[src/rtl/mux_nto1_reg_if.sv]
// mux_nto1_reg_if: channel inputs, select controls and registered output bundle for mux_nto1_reg.
// out_par is present only when MUX_PARITY_EN is defined.
interface mux_nto1_reg_if #(
  parameter int WIDTH    = 16,
  parameter int CHANNELS = 16,
  parameter int SEL_W    = $clog2(CHANNELS)
);
  logic [CHANNELS*WIDTH-1:0] in_data;
  logic [CHANNELS-1:0]       in_valid;
  logic [CHANNELS-1:0]       in_ready;
  logic                      mode;
  logic [SEL_W-1:0]          sel;
  logic [WIDTH-1:0]          out_data;
  logic [SEL_W-1:0]          out_sel;
  logic                      out_valid;
  logic                      out_ready;
  logic                      sel_err;
`ifdef MUX_PARITY_EN
  logic                      out_par;
  modport master (output in_data, in_valid, mode, sel, out_ready,
                  input in_ready, out_data, out_sel, out_valid, sel_err, out_par);
  modport slave  (input in_data, in_valid, mode, sel, out_ready,
                  output in_ready, out_data, out_sel, out_valid, sel_err, out_par);
`else
  modport master (output in_data, in_valid, mode, sel, out_ready,
                  input in_ready, out_data, out_sel, out_valid, sel_err);
  modport slave  (input in_data, in_valid, mode, sel, out_ready,
                  output in_ready, out_data, out_sel, out_valid, sel_err);
`endif
endinterface

[src/rtl/mux_nto1_reg.sv]
// mux_nto1_reg: registered N-to-1 valid/ready mux, manual select or round-robin scan.
// Defining MUX_PARITY_EN adds a registered even-parity bit out_par alongside out_data.
module mux_nto1_reg #(
  parameter int WIDTH    = 16,
  parameter int CHANNELS = 16,
  parameter int SEL_W    = $clog2(CHANNELS)
) (
  input logic          clk,
  input logic          rst_n,
  mux_nto1_reg_if.slave bus
);
  localparam int SPAN = 1 << SEL_W;
  // Bit k set when select value k names a real channel; all ones for power-of-two CHANNELS.
  localparam logic [SPAN-1:0] SEL_OK = {SPAN{1'b1}} >> (SPAN - CHANNELS);
  logic [SEL_W-1:0] ptr;
  logic [SEL_W-1:0] cand;
  logic             hit;
  logic             space;
  logic             take;
  logic [WIDTH-1:0] word;
  function automatic logic [SEL_W-1:0] wrap(input int p);
    return SEL_W'(p >= CHANNELS ? p - CHANNELS : p);
  endfunction
  assign space = rst_n && (!bus.out_valid || bus.out_ready);
  // Scan walks backwards so the nearest valid channel after ptr is the last one written.
  always_comb begin
    cand = '0;
    hit  = 1'b0;
    if (bus.mode) begin
      for (int i = CHANNELS; i >= 1; i--) begin
        if (bus.in_valid[wrap(int'(ptr) + i)]) begin
          cand = wrap(int'(ptr) + i);
          hit  = 1'b1;
        end
      end
    end else begin
      hit  = SEL_OK[bus.sel];
      cand = SEL_OK[bus.sel] ? bus.sel : '0;
    end
  end
  assign take         = hit && space && bus.in_valid[cand];
  assign word         = bus.in_data[cand*WIDTH +: WIDTH];
  assign bus.in_ready = (hit && space) ? {{(CHANNELS-1){1'b0}}, 1'b1} << cand : '0;
  always_ff @(posedge clk or negedge rst_n) begin
    if (!rst_n) begin
      bus.out_data  <= '0;
      bus.out_sel   <= '0;
      bus.out_valid <= 1'b0;
      bus.sel_err   <= 1'b0;
      ptr           <= SEL_W'(CHANNELS - 1);
    end else begin
      if (take) begin
        bus.out_data  <= word;
        bus.out_sel   <= cand;
        bus.out_valid <= 1'b1;
      end else if (bus.out_ready) begin
        bus.out_valid <= 1'b0;
      end
      if (take && bus.mode) ptr <= cand;
      bus.sel_err <= !bus.mode && !SEL_OK[bus.sel];
    end
  end
`ifdef MUX_PARITY_EN
  always_ff @(posedge clk or negedge rst_n) begin
    if (!rst_n) bus.out_par <= 1'b0;
    else if (take) bus.out_par <= ^word;
  end
`endif
endmodule

[src/flat_wrapper.sv]
// flat-port wrapper written by rule: the top's interface ports become plain ports
module mux_nto1_reg_flat 
#(
  parameter int WIDTH    = 16,
  parameter int CHANNELS = 16,
  parameter int SEL_W    = $clog2(CHANNELS)
)
  (clk, rst_n, bus_in_data, bus_in_valid, bus_mode, bus_sel, bus_out_ready, bus_in_ready, bus_out_data, bus_out_sel, bus_out_valid, bus_sel_err);
  mux_nto1_reg_if #(.WIDTH(WIDTH), .CHANNELS(CHANNELS), .SEL_W(SEL_W)) bus_i ();
  input logic clk;
  input logic rst_n;
  input wire logic [$bits(bus_i.in_data)-1:0] bus_in_data;
  input wire logic [$bits(bus_i.in_valid)-1:0] bus_in_valid;
  input wire logic [$bits(bus_i.mode)-1:0] bus_mode;
  input wire logic [$bits(bus_i.sel)-1:0] bus_sel;
  input wire logic [$bits(bus_i.out_ready)-1:0] bus_out_ready;
  output wire logic [$bits(bus_i.in_ready)-1:0] bus_in_ready;
  output wire logic [$bits(bus_i.out_data)-1:0] bus_out_data;
  output wire logic [$bits(bus_i.out_sel)-1:0] bus_out_sel;
  output wire logic [$bits(bus_i.out_valid)-1:0] bus_out_valid;
  output wire logic [$bits(bus_i.sel_err)-1:0] bus_sel_err;
  assign bus_i.in_data = bus_in_data;
  assign bus_i.in_valid = bus_in_valid;
  assign bus_i.mode = bus_mode;
  assign bus_i.sel = bus_sel;
  assign bus_i.out_ready = bus_out_ready;
  assign bus_in_ready = bus_i.in_ready;
  assign bus_out_data = bus_i.out_data;
  assign bus_out_sel = bus_i.out_sel;
  assign bus_out_valid = bus_i.out_valid;
  assign bus_sel_err = bus_i.sel_err;
  mux_nto1_reg #(.WIDTH(WIDTH), .CHANNELS(CHANNELS), .SEL_W(SEL_W)) u_core (.clk(clk), .rst_n(rst_n), .bus(bus_i));
endmodule
[config.mk]
export PLATFORM = asap7
export DESIGN_NAME = mux_nto1_reg_flat
export DESIGN_NICKNAME = d
export VERILOG_FILES = /design/src/rtl/mux_nto1_reg_if.sv /design/src/rtl/mux_nto1_reg.sv /design/src/flat_wrapper.sv
export SDC_FILE = /design/constraint.sdc
export NUM_CORES = 1
export LEC_CHECK = 0
export BUFFER_PORTS_ARGS = -buffer_cell BUFx2_ASAP7_75t_R
export CAP_MARGIN = 20
export CORE_MARGIN = 1
export CORE_UTILIZATION = 50
export CORNER = WC
export CTS_CLUSTER_SIZE = 24
export DETAILED_ROUTE_END_ITERATION = 8
export PLACE_DENSITY = 0.79
export SYNTH_ARGS = -nofsm -noshare
export SYNTH_HDL_FRONTEND = slang
export SYNTH_SLANG_ARGS = --single-unit
[constraint.sdc]
# times in ps, capacitances in fF
create_clock -name clk -period 2650 [get_ports clk]
set_clock_uncertainty 5 [all_clocks]
set_input_delay 132.5 -clock clk [delete_from_list [all_inputs] [get_ports clk]]
set_output_delay 132.5 -clock clk [all_outputs]
set_load 1 [all_outputs]
== Word level (Yosys, flattened, before mapping) ==
Memories as Yosys holds them, arrays and structs flattened.
Cells that the tools add are included.
Cells by class
  $lt $le $gt $ge: 34
  shifts and indexed selects: 2
  muxes and demuxes: 89
  reduce and logical (&&, ||, !) cells: 10
  $add $sub $neg: 32
Operator list (count)
  $shiftx A256 B9 Y16: 1
  $mux W4: 34
  $lt A4 B5 Y1 const B: 18
  $ge A5 B5 Y1 const B: 15
  $bmux W1 S4: 17
  $sub A4 B1 Y4 const B: 16
  $add A4 B4 Y5 const B: 8
  $mux W1: 37
  $add A4 B3 Y5 const B: 4
  $mux W16: 1
  $shl A1 B4 Y16 const A: 1
  $add A4 B2 Y5 const B: 2
  $add A4 B5 Y6 const B: 1
  $ge A6 B5 Y1 const B: 1
  $add A4 B1 Y5 const B: 1
  $logic_and A1 B1 Y1: 5
  $logic_not A1 Y1: 3
  $reduce_bool A2 Y1: 1
  $logic_or A1 B1 Y1: 1
Word-level totals
  memories: 1
  bits in read-only memories: 16
  word-level logic and storage cells: 173
  bits in registers: 26
Memory list
  (no name shown): depth 16, bits a word 1, rd ports 1, clocked after memory_dff 0, write ports 0, line mux_nto1_reg.sv:37  | hit = SEL_OK[bus.sel];

== Depth between registers and ports, before layout ==
Gate-level depths: netlist (run 1).
  depth in word-level cells: 26
  mapped depth: 20

== Least setup slack after synthesis (run 1) ==
No wires, ideal clock.
  path type: register -> register
  start point: register u_core.ptr[1]
  end point: register u_core.bus.out_data[0] (netlist name)
  data required time: 2610.4 ps
  setup time: 34.6 ps
  path buffers: 4
  slack: 1712.8 ps
  arrival time: 897.6 ps
  cell stages (with the launch flop): 19
  cell sequence: DFFASRHQNx1 -> BUFx6f -> OA21x2 -> XNOR2x1 -> OR3x1 -> OA211x2 -> OA31x2 -> OA211x2 -> OA211x2 -> AO31x2 -> OA21x2 -> AND2x2 -> BUFx6f -> AO22x1 -> OA211x2 -> BUFx6f -> NOR2x2 -> BUFx4f -> OA31x2
Between the ends
  word-level cells in the longest chain between the ends: 25
RTL lines
  start: declaration: line mux_nto1_reg.sv:15  | logic [SEL_W-1:0] ptr;
  start signal: assignment: line mux_nto1_reg.sv:50  | ptr <= SEL_W'(CHANNELS - 1);
  start signal: assignment: line mux_nto1_reg.sv:59  | if (take && bus.mode) ptr <= cand;
  branches (longest 25 deep; another with $add A4 B5 Y6)
Parallel ways; which one is timed is not known. The select of a mux whose other input is x is not followed.
A chain may end at the register's enable or synchronous reset.

== Worst setup path after layout (run 1) ==
  start point: register u_core.ptr[1]
  end point: register u_core.ptr[0]
Between the ends
  word-level cells in the longest chain between the ends: 26
RTL lines
  $add A4 B5 Y6: line mux_nto1_reg.sv:31, mux_nto1_reg.sv:32
  $ge A6 B5 Y1 or $sub A4 B1 Y4 (tied branches): line mux_nto1_reg.sv:22  | return SEL_W'(p >= CHANNELS ? p - CHANNELS : p);
  $mux W4: line mux_nto1_reg.sv:22
  $bmux W1 S4: line mux_nto1_reg.sv:31  | if (bus.in_valid[wrap(int'(ptr) + i)]) begin
  $mux W1 (implied by the code): line mux_nto1_reg.sv:31
  $mux W4 (16 in series): line mux_nto1_reg.sv:31
  $mux W4: line mux_nto1_reg.sv:29  | if (bus.mode) begin
  $bmux W1 S4: line mux_nto1_reg.sv:41  | assign take = hit && space && bus.in_valid[cand];
  $mux W1 (implied by the code): line mux_nto1_reg.sv:41
  $logic_and A1 B1 Y1: line mux_nto1_reg.sv:41
  $logic_and A1 B1 Y1: line mux_nto1_reg.sv:59
Several ways; a longest one is shown, not always the timed one. The select of a mux whose other input is x is not followed.

==> results of run 1 <==
==> area by class of cell <==
type | count | share of cell area (%)
multi-input combinational | 698 | 66.5
clock buffer | 4 | 0.322
tap | 102 | 2.53
tie | 26 | 0.966
inverter | 41 | 1.55
timing repair buffer | 323 | 20.0
sequential | 25 | 8.05
==> stage by stage <==
step           cells  utilization [%]  cell area (um^2)
2_1_floorplan    869                -              97.4
3_3_place_gp    1215             61.6               117
3_5_place_dp    1215             61.6               117
4_1_cts         1219             61.8               118
5_1_grt         1219             61.8               118
6_report        1219             61.8               118
==> cells by family after synthesis <==
group,count (synthesis)
simple gates,285
compound gates,398
buf+inv,120
flops,25
other cells,2
xor+xnor,15
==> worst max path at each step <==
stage | slack (ps) | startpoint | depth (start not counted) | endpoint
final | 1178 | u_core.ptr[1] | 16 | u_core.ptr[0]
after floorplan | 1713 | u_core.ptr[1] | 18 | u_core.bus.out_data[0]
after global placement | 1240 | u_core.ptr[1] | 15 | u_core.ptr[0]
after detailed placement | 1223 | u_core.ptr[1] | 15 | u_core.ptr[0]
after global routing | 1148 | u_core.ptr[1] | 16 | u_core.ptr[0]
after CTS | 1218 | u_core.ptr[1] | 15 | u_core.ptr[0]
==> layer usage <==
metal,share of wire [%],vias up,track usage (%)
M4,21,246,10.2
M7,0,-,0
M3,41,1247,28.3
M6,0,0,0
M2,30,5498,36.6
M1,-,3813,-
M5,7.4,4,5.31
==> Yosys cell counts, types with 27 or more instances <==
master   number  area [um^2]
AND2x2       63         5.51
OR3x1        87         7.61
OR2x2        44         3.85
OA21x2       38         3.88
BUFx2        55         4.01
AO22x1       41         5.38
INVx1        40         1.75
OA211x2     105         12.2
NAND2x1      27         2.36
AO222x2      32         5.60
AO21x1       75         6.56
==> registers in the layout, summed over array words and instances, names as in the netlist <==
name,count
u_core.bus.out_data,16
u_core.bus.out_sel,4
u_core.ptr,4
u_core.bus.out_valid,1
==> cells in the final DEF (no fill, tap or decap), types with 7 or more instances in the layout <==
cell type and count:
AO211x2 7, AO32x1 7, XNOR2x2 12, BUFx2 322, AOI22x1 10, OA31x2 18, AO221x1 11, INVx1 40
AND3x1 26, OR2x2 44, AO222x2 32, AOI21x1 12, TIEHIx1 25, OA21x2 38, OAI21x1 26, AO22x1 41
NOR2x1 17, DFFASRHQNx1 25, OA211x2 105, AND2x2 63, OR3x1 87, NAND2x1 27, AO21x1 74
==> impl_results.md, run 1 <==
* Period utilization at 55.6%
* Synth Cell Area at 96.3 um^2
* GRT overflow at 0
* Crit path launch type: flip-flop
* # clock sinks at 25
* HPWL after DPL at 2980 um
* Final hold slack at 62.2 ps
* Simple-gate share of the synthesized area at 26.6%
* Post-route worst setup slack at 1178 ps
* Io pins at 318
* Port buffer count at 316
* Worst reg-to-reg setup slack at 1178 ps
* Area of the multi-input gates at 78.3 um^2
* First-pass GRT wire length at 5100 um
* Die area at 252 um^2
* Max Slew Vio Count at 0
* Fin nets at 1398
* Setup tns final at 0 ps
* Num CTS Buffers at 3
* Ys async rst share at 100%
* Worst EP arrival at 1509 ps
* R2R depth at 16
* XOR/XNOR Fraction of Synth Area at 2.51%
* Post-CTS setup buffers at 0
* Row cnt at 51
* TritonRoute pass-1 iters at 4
* Via count at 10808
* Worst Setup Path Type: flip-flop to flip-flop
* Initial Util at 50.6%
* Dpl ws at 1223 ps
* Synth warnings at 1
* Cts repair resizes at 0
* Hold-fix buffers, CTS at 0
* Max_slew headroom at 9.82%
* Root Driver: BUFx4
* Largest fanout on the critical path at 72
* R2r startpoint: u_core.ptr[1]
* Post-route ant nets at 0
* Hold path depth at 2
* Delay-heaviest family, CP: compound AO/OA/AOI/OAI gates
* Hold EP: u_core.bus.out_valid
* DR iter-0 viols at 318
* Fill cells at 1110
* Final GP Congestion at 0.648
* Synth unique cells at 43
* Routed length on M2 at 1070 um
* Layout Area Growth over Synthesis at 22.2%
* Largest net degree at the start of global routing at 73
* Die width at 15.9 um
* Routed wl M4 at 771 um
* M3 wire len at 1480 um
* Sequential cell area at 9.48 um^2
* CP bufs+invs at 2
* Die Ht at 15.9 um
* Vias per cell at 8.87
* F_max at 679 MHz
* CP max-delay cell: DFFASRHQNx1
* CP required at 2687 ps
* Htree depth at 1
* Final WL at 3590 um
* N_diodes at 0
* Fraction of layout cells with a size suffix above 1 at 58.7%
* Core area at 190 um^2
* Outcome: completed
* Routed len/inst at 2.94 um
* Mapped Cells at 845
* CTS max path bufs at 2
* Hold_sp: bus_out_ready
* Adder-Cell Fraction of Synth Area at 0%
* Vias in the first global route at 9283
* Synth Area per Inst at 0.114 um^2
* Seq cells post-synth at 25
* DRC at 0
* Crit end category: flip-flop
* Tightest Hold Check Type: input pin to flip-flop
* Worst-Skew Late Latency at 76 ps
* Total Routing Usage GR at 16.3%
* Fin crit period at 1472 ps
* Crit path cell chain: BUFx3 -> NAND2x1 -> XNOR2x2 -> OR3x1 -> AOI21x1 -> NOR2x1 -> OA211x2 -> OA211x2 -> AO31x2 -> OAI21x1 -> BUFx3 -> AND2x2 -> AO22x1 -> OA211x2 -> NOR2x2 -> OAI22x1
* Reg clk slew, reported paths at 38 ps
* Compound-Gate Fraction of Synth Area at 52.1%
* Actual slew at the worst max-slew pin at 289 ps
* Commonest register cell after synthesis: DFFASRHQNx1
* CP max stage delay at 175 ps
* Final hold violations at 0
* Final setup viols at 0
* Max cap viols at 0
* RSZ-0062 raised after global routing: no
* CTS tree: done
* Combinational family with the most area after synthesis: compound AO/OA/AOI/OAI gates
* Most used cell along the critical path: OA211x2
* Reg-to-reg critical path endpoint: u_core.ptr[0]
* Post-synthesis sequential area ratio at 9.84%
Power of run 1 is left out: the tool's default activity adds up to more than one toggle a clock period on the data nets, which glitch-free logic cannot reach.
==> run 2: changes to the inputs <==
Settings changed: CORE_UTILIZATION 50 to 46, PLACE_DENSITY 0.79 to 0.76.
Clock period 2650 ps to 1210 ps, I/O delays scaled along.
==> impl_results.md, run 2 (synthesis gave the netlist of run 1 again) <==
* Final setup viols at 0 (unchanged)
* Post-route ant nets at 0 (unchanged)
* Max reg flops at 16 (unchanged)
* Actual slew at the worst max-slew pin at 248 ps (was 289 ps)
* Largest fanout on the critical path at 35 (was 72)
* Outcome: completed (unchanged)
* Commonest non-fill, non-tap cell in the layout: BUFx2 (unchanged)
* Die area at 271 um^2 (was 252 um^2)
* Routed len/inst at 2.86 um (was 2.94 um)
* First-pass GRT wire length at 5100 um (about the same)
* N_diodes at 0 (unchanged)
* Final GP Congestion at 0.638 (was 0.648)
* CP max stage delay at 135 ps (was 175 ps)
* Crit path cell chain: BUFx3 -> NOR2x1 -> AOI21x1 -> OR3x1 -> AO21x1 -> AND2x2 -> AND3x1 -> OAI21x1 -> OA211x2 -> OR3x1 -> OAI21x1 -> NOR2x1 -> OA211x2 -> NOR2x2 -> OA31x2 (was BUFx3 -> NAND2x1 -> XNOR2x2 -> OR3x1 -> AOI21x1 -> NOR2x1 -> OA211x2 -> OA211x2 -> AO31x2 -> OAI21x1 -> BUFx3 -> AND2x2 -> AO22x1 -> OA211x2 -> NOR2x2 -> OAI22x1)
* Routed wl M4 at 705 um (was 771 um)
* Fin nets at 1409 (was 1398)
* DRC at 0 (unchanged)
* Most frequent cells in the layout: 331 x BUFx2, 105 x OA211x2, 87 x OR3x1 (was 322 x BUFx2, 105 x OA211x2, 87 x OR3x1)
* Fraction of layout cells with a size suffix above 1 at 59.1% (was 58.7%)
* DR iter-0 viols at 233 (was 318)
* RSZ-0062 raised after global routing: no (unchanged)
* R2r startpoint: u_core.ptr[0] (was u_core.ptr[1])
* Delay-heaviest family, CP: compound AO/OA/AOI/OAI gates (unchanged)
* TritonRoute pass-1 iters at 4 (unchanged)
* Highest metal used: M6
* Max_slew headroom at 22.6% (was 9.82%)
* Period utilization at 96.4% (was 55.6%)
* Via count at 10656 (was 10808)
* CP bufs+invs at 1 (was 2)
* Vias per cell at 8.64 (was 8.87)
* Max cap viols at 0 (unchanged)
* Max Slew Vio Count at 0 (unchanged)
* CTS tree: done (unchanged)
* Crit path launch type: flip-flop (unchanged)
* Final hold violations at 0 (unchanged)
* Initial Util at 46.7% (was 50.6%)
* Worst reg-to-reg setup slack at 44 ps (was 1178 ps)
* HPWL after DPL at 2940 um (was 2980 um)
* Worst Setup Path Type: flip-flop to flip-flop (unchanged)
* Fill cells at 1199 (was 1110)
* Largest net degree at the start of global routing at 66 (was 73)
* Row cnt at 53 (was 51)
* Setup crit start: u_core.ptr[0] (was u_core.ptr[1])
* Total Routing Usage GR at 15.0% (was 16.3%)
* Tightest Hold Check Type: input pin to asynchronous set/reset pin (was input pin to flip-flop)
* Worst EP arrival at 1212 ps (was 1509 ps)
* Io pins at 318 (unchanged)
* WP depth at 15 (was 16)
* Worst-Skew Late Latency at 78 ps (was 76 ps)
* Reg clk slew, reported paths at 42 ps (was 38 ps)
* GRT overflow at 0 (unchanged)
* R2R depth at 15 (was 16)
* CP endpoint: u_core.bus.out_data[10] (was u_core.ptr[0])
* CP max-delay cell: OA211x2 (was DFFASRHQNx1)
* Root Driver: BUFx4 (unchanged)
* CTS max path bufs at 2 (unchanged)
* Core area at 206 um^2 (was 190 um^2)
* Die width at 16.5 um (was 15.9 um)
* Routed length on M2 at 1140 um (was 1070 um)
* Die Ht at 16.5 um (was 15.9 um)
* Port buffer count at 316 (unchanged)
* # clock sinks at 25 (unchanged)
* CP required at 1256 ps (was 2687 ps)
* Vias in the first global route at 9251 (was 9283)
* Crit end category: flip-flop (unchanged)
* Top Registers: u_core.bus.out_data: 16 flops, u_core.bus.out_sel: 4 flops, u_core.ptr: 4 flops (unchanged)
* F_max at 858 MHz (was 679 MHz)
* Num CTS Buffers at 3 (unchanged)
* M3 wire len at 1430 um (was 1480 um)
* Layout Area Growth over Synthesis at 23.2% (was 22.2%)
* Reg-to-reg critical path endpoint: u_core.bus.out_data[10] (was u_core.ptr[0])
* Final WL at 3530 um (was 3590 um)
* Reg with most FFs: u_core.bus.out_data (unchanged)
* Fin crit period at 1166 ps (was 1472 ps)
* Htree depth at 1 (unchanged)
* Setup tns final at 0 ps (unchanged)
## run 2: changes by cell type in the layout (fill, tap and decap cells not counted)
| cell | change |
|---|---|
| BUFx2 | +9 |
| BUFx3 | +1 |
| BUFx6f | +1 |
## run 2: worst min-delay path by stage
stage | from | end | slack, ps
floorplan | rst_n | u_core.ptr[0] | 13
global placement | bus_out_ready | u_core.bus.out_valid | 77
detailed placement | bus_out_ready | u_core.bus.out_valid | 77
CTS | rst_n | u_core.bus.out_data[15] | 6
global route | rst_n | u_core.bus.out_sel[2] | 8
finish | rst_n | u_core.bus.out_sel[2] | 5
## run 2: metrics by stage
step	setup WS, ps	util (%)	std cells	instance area [um^2]	hold WS, ps
2_1_floorplan	273	-	869	97.4	12.7
3_3_place_gp	86.4	57.3	1229	118	77.4
3_5_place_dp	74.4	57.3	1229	118	77.3
4_1_cts	68.4	57.5	1234	119	5.72
5_1_grt	15.4	57.5	1234	119	7.83
6_report	43.8	57.5	1234	119	4.56
## run 2: timing repair
item | in CTS | in global routing
resized for setup | 0 | 0
setup endpoints to repair | 0 | 0
hold endpoints to repair | 1 | 0
hold buffers | 1 | 0
setup buffers | 0 | 0
## run 2: per-layer routing
metal	GRT usage [%]	vias to the layer above
M5	4.61	2
M2	34.9	5390
M4	8.39	225
M6	0	0
M1	-	3836
M3	25.9	1203
M7	0	-
## run 2: layout make-up
class,instances,area [um^2],area share (%)
multi-input combinational,698,78.3,66.0
sequential,25,9.48,7.99
tie,26,1.14,0.958
clock buffer,4,0.379,0.319
inverter,41,1.82,1.54
timing repair buffer,334,24.5,20.6
tap,106,3.09,2.60
## run 2: worst register-to-register path: stages, from the launching register on
cell and delay (ps):
DFFASRHQNx1 95, BUFx3 84, NOR2x1 96, AOI21x1 99, OR3x1 52, AO21x1 31
AND2x2 38, AND3x1 44, OAI21x1 17, OA211x2 53, OR3x1 56, OAI21x1 51
NOR2x1 89, OA211x2 135, NOR2x2 106, OA31x2 90
Power of run 2 is left out for the same reason.
==> run 3: changes to the inputs <==
Settings changed: ABC_AREA set to 1, CORE_UTILIZATION 46 to 47.
==> impl_results.md, run 3 <==
* Final setup viols at 0 (unchanged)
* Initial Util at 47.8% (was 46.7%)
* Synth warnings at 1 (unchanged)
* Max reg flops at 16 (unchanged)
* Actual slew at the worst max-slew pin at 301 ps (was 248 ps)
* Worst-Skew Late Latency at 79 ps (was 78 ps)
* Hold-fix buffers, CTS at 0 (was 1)
* CTS max path bufs at 2 (unchanged)
* Outcome: finished, violations left (was completed)
* Io pins at 318 (unchanged)
* CTS tree: done (unchanged)
* Max Slew Vio Count at 0 (unchanged)
* Max cap viols at 0 (unchanged)
* Die width at 17.1 um (was 16.5 um)
* Total Routing Usage GR at 13.6% (was 15.0%)
* CP endpoint: bus_in_ready[5] (was u_core.bus.out_data[10])
* RSZ-0062 raised after global routing: no (unchanged)
* HPWL after DPL at 2930 um (was 2940 um)
* Post-Place Cell Area at 130 um^2 (was 118 um^2)
* Seq cells post-synth at 25 (unchanged)
* Post-synth top area cell: NAND2x1 (was OA211x2)
* Synth unique cells at 35 (was 43)
* Routed len/inst at 2.33 um (was 2.86 um)
* Vias in the first global route at 9727 (was 9251)
* Reg clk slew, reported paths at 44 ps (was 42 ps)
* Crit end category: output pin (was flip-flop)
* Final hold slack at -0.342 ps (was 4.56 ps)
* R2r startpoint: u_core.ptr[2] (was u_core.ptr[0])
* Ranking of synthesized cells by area: NAND2x1 15%, AOI21x1 14%, OAI21x1 13% (was OA211x2 13%, DFFASRHQNx1 9.8%, OR3x1 7.9%)
* Tightest Hold Check Type: input pin to asynchronous set/reset pin (unchanged)
* TritonRoute pass-1 iters at 4 (unchanged)
* Vias per cell at 7.18 (was 8.64)
* Post-route ant nets at 0 (unchanged)
* Top Registers: u_core.bus.out_data: 16 flops, u_core.bus.out_sel: 4 flops, u_core.ptr: 4 flops (unchanged)
* Largest fanout on the critical path at 67 (was 35)
* Final WL at 3360 um (was 3530 um)
* Area of the multi-input gates at 85.5 um^2 (was 78.3 um^2)
* DR iter-0 viols at 242 (was 233)
* Commonest register cell after synthesis: DFFASRHQNx1 (unchanged)
* Setup crit start: u_core.ptr[2] (was u_core.ptr[0])
* Die area at 291 um^2 (was 271 um^2)
* Row cnt at 55 (was 53)
* Synth Cell Area at 107 um^2 (was 96.3 um^2)
* Share of the synthesized area in the top cell type at 14.7% (was 12.7%)
* Cell area after layout at 131 um^2 (was 119 um^2)
* CP required at 1145 ps (was 1256 ps)
* Synth Area per Inst at 0.105 um^2 (was 0.114 um^2)
* Reg with most FFs: u_core.bus.out_data (unchanged)
* Worst reg-to-reg setup slack at 105 ps (was 44 ps)
* First-pass GRT wire length at 5000 um (was 5100 um)
* Root Driver: BUFx4 (unchanged)
* Crit path launch type: flip-flop (unchanged)
* F_max at 867 MHz (was 858 MHz)
* Fraction of layout cells with a size suffix above 1 at 35.3% (was 59.1%)
* Commonest non-fill, non-tap cell in the layout: BUFx2 (unchanged)
* R2R depth at 27 (was 15)
* Fin crit period at 1153 ps (was 1166 ps)
* Post-synthesis sequential area ratio at 8.88% (was 9.84%)
* Mapped Cells at 1013 (was 845)
* Dpl ws at 99.5 ps (was 74.4 ps)
* Worst Setup Path Type: flip-flop to output pin (was flip-flop to flip-flop)
* Num CTS Buffers at 3 (unchanged)
* Max_slew headroom at 5.86% (was 22.6%)
* Most frequent cells in the layout: 341 x BUFx2, 179 x NAND2x1, 129 x AOI21x1 (was 331 x BUFx2, 105 x OA211x2, 87 x OR3x1)
* # clock sinks at 25 (unchanged)
* Most frequent cell after synthesis: NAND2x1 (was OA211x2)
* Largest net degree at the start of global routing at 68 (was 66)
* Worst EP arrival at 1088 ps (was 1212 ps)
* Die Ht at 17.1 um (was 16.5 um)
* Fill cells at 1345 (was 1199)
* Port buffer count at 316 (unchanged)
* N_diodes at 0 (unchanged)
* Final hold violations at 2 (was 0)
* Post-synth top cells: 179 x NAND2x1, 129 x AOI21x1, 122 x OAI21x1 (was 105 x OA211x2, 87 x OR3x1, 75 x AO21x1)
* Ys async rst share at 100% (unchanged)
* Layout Area Growth over Synthesis at 23.2% (about the same)
* Via count at 10343 (was 10656)
* Htree depth at 1 (unchanged)
* GRT overflow at 0 (unchanged)
* Final GP Congestion at 0.652 (was 0.638)
* Period utilization at 95.3% (was 96.4%)
* Failing checks: negative hold slack
* DRC at 0 (unchanged)
* Sequential cell area at 9.48 um^2 (unchanged)
* Fin nets at 1612 (was 1409)
* Core area at 223 um^2 (was 206 um^2)
* Setup tns final at 0 ps (unchanged)
* Reg-to-reg critical path endpoint: u_core.bus.out_sel[1] (was u_core.bus.out_data[10])
* Post-route worst setup slack at 56.5 ps (was 43.8 ps)
==> run 3: changes by cell type after synthesis, moves of 68 or more <==
| cell | previous run | this run |
|---|---|---|
| AOI21x1 | 12 | 129 |
| OA211x2 | 105 | 0 |
| OR3x1 | 87 | 6 |
| NAND2x1 | 27 | 179 |
| OAI21x1 | 26 | 122 |
| AOI22x1 | 10 | 78 |
==> run 3: worst max-delay path: stages (launching register included) <==
cell and delay [ps]:
DFFASRHQNx1 151, BUFx3 69, OA21x2 42, NOR2x2 37
INVx2 34, NAND2x1 34, AOI21x1 30, NOR2x2 38
INVx2 30, AO21x1 41, OAI21x1 24, AOI21x1 19
OAI21x1 21, AOI21x1 17, OAI21x1 22, AOI21x1 23
OAI21x1 74, NOR2x2 42, BUFx6f 62, NAND2x1 75
NOR2x1 28, BUFx2 41
==> run 3: metrics by stage <==
stage | cells | util [%]
floorplan | 1037 | -
global placement | 1429 | 58.4
finish | 1441 | 59.0
detailed placement | 1429 | 58.4
CTS | 1433 | 58.6
global route | 1441 | 59.0
==> run 3: how the worst min path moves through the flow <==
stage                                 end  slack, ps  cells past startpoint
finish              u_core.bus.out_sel[0]       -0.3                      1
global route        u_core.bus.out_sel[0]          1                      1
CTS                 u_core.bus.out_sel[0]        0.8                      1
detailed placement  u_core.bus.out_sel[2]         80                      1
global placement    u_core.bus.out_sel[0]         78                      1
floorplan                   u_core.ptr[0]         13                      0
==> run 3: per-layer routing <==
layer | global-route usage [%] | wire (um) | vias to the layer above
M1 | - | - | 4013
M2 | 30.7 | 1130 | 5269
M3 | 25.9 | 1500 | 837
M4 | 5.81 | 484 | 216
M5 | 4.37 | 254 | 4
M6 | 0 | 0 | 4
M7 | 0 | 0 | -
==> run 3: cell families (layout without fill, tap and decap cells) <==
logic type                count (synthesis)  in the layout  share of synthesized area, %
other                                     2             26                        0.0820
and+or+nand+nor                         353            353                          30.8
xor gates and xnor gates                  9              9                          1.35
AOI/OAI and AO/OA                       445            445                          48.0
DFF                                      25             25                          8.88
buffers and inverters                   179            473                          10.9
==> run 3: final cells by class <==
class	instances	share of cell area, %
repair buffers	354	20.1
well taps	110	2.44
flip-flops and latches	25	7.21
clock inverters	1	0.0887
multi-input cells	807	65.0
tie cells	26	0.865
inverters	115	4.02
clock buffers	3	0.233
==> run 3: timing repair <==
item	CTS	global route
setup endpoints to repair	0	12
resized for setup	0	0
setup buffers	0	8
endpoints found under the hold margin	0	0
Power of run 3 is left out for the same reason.
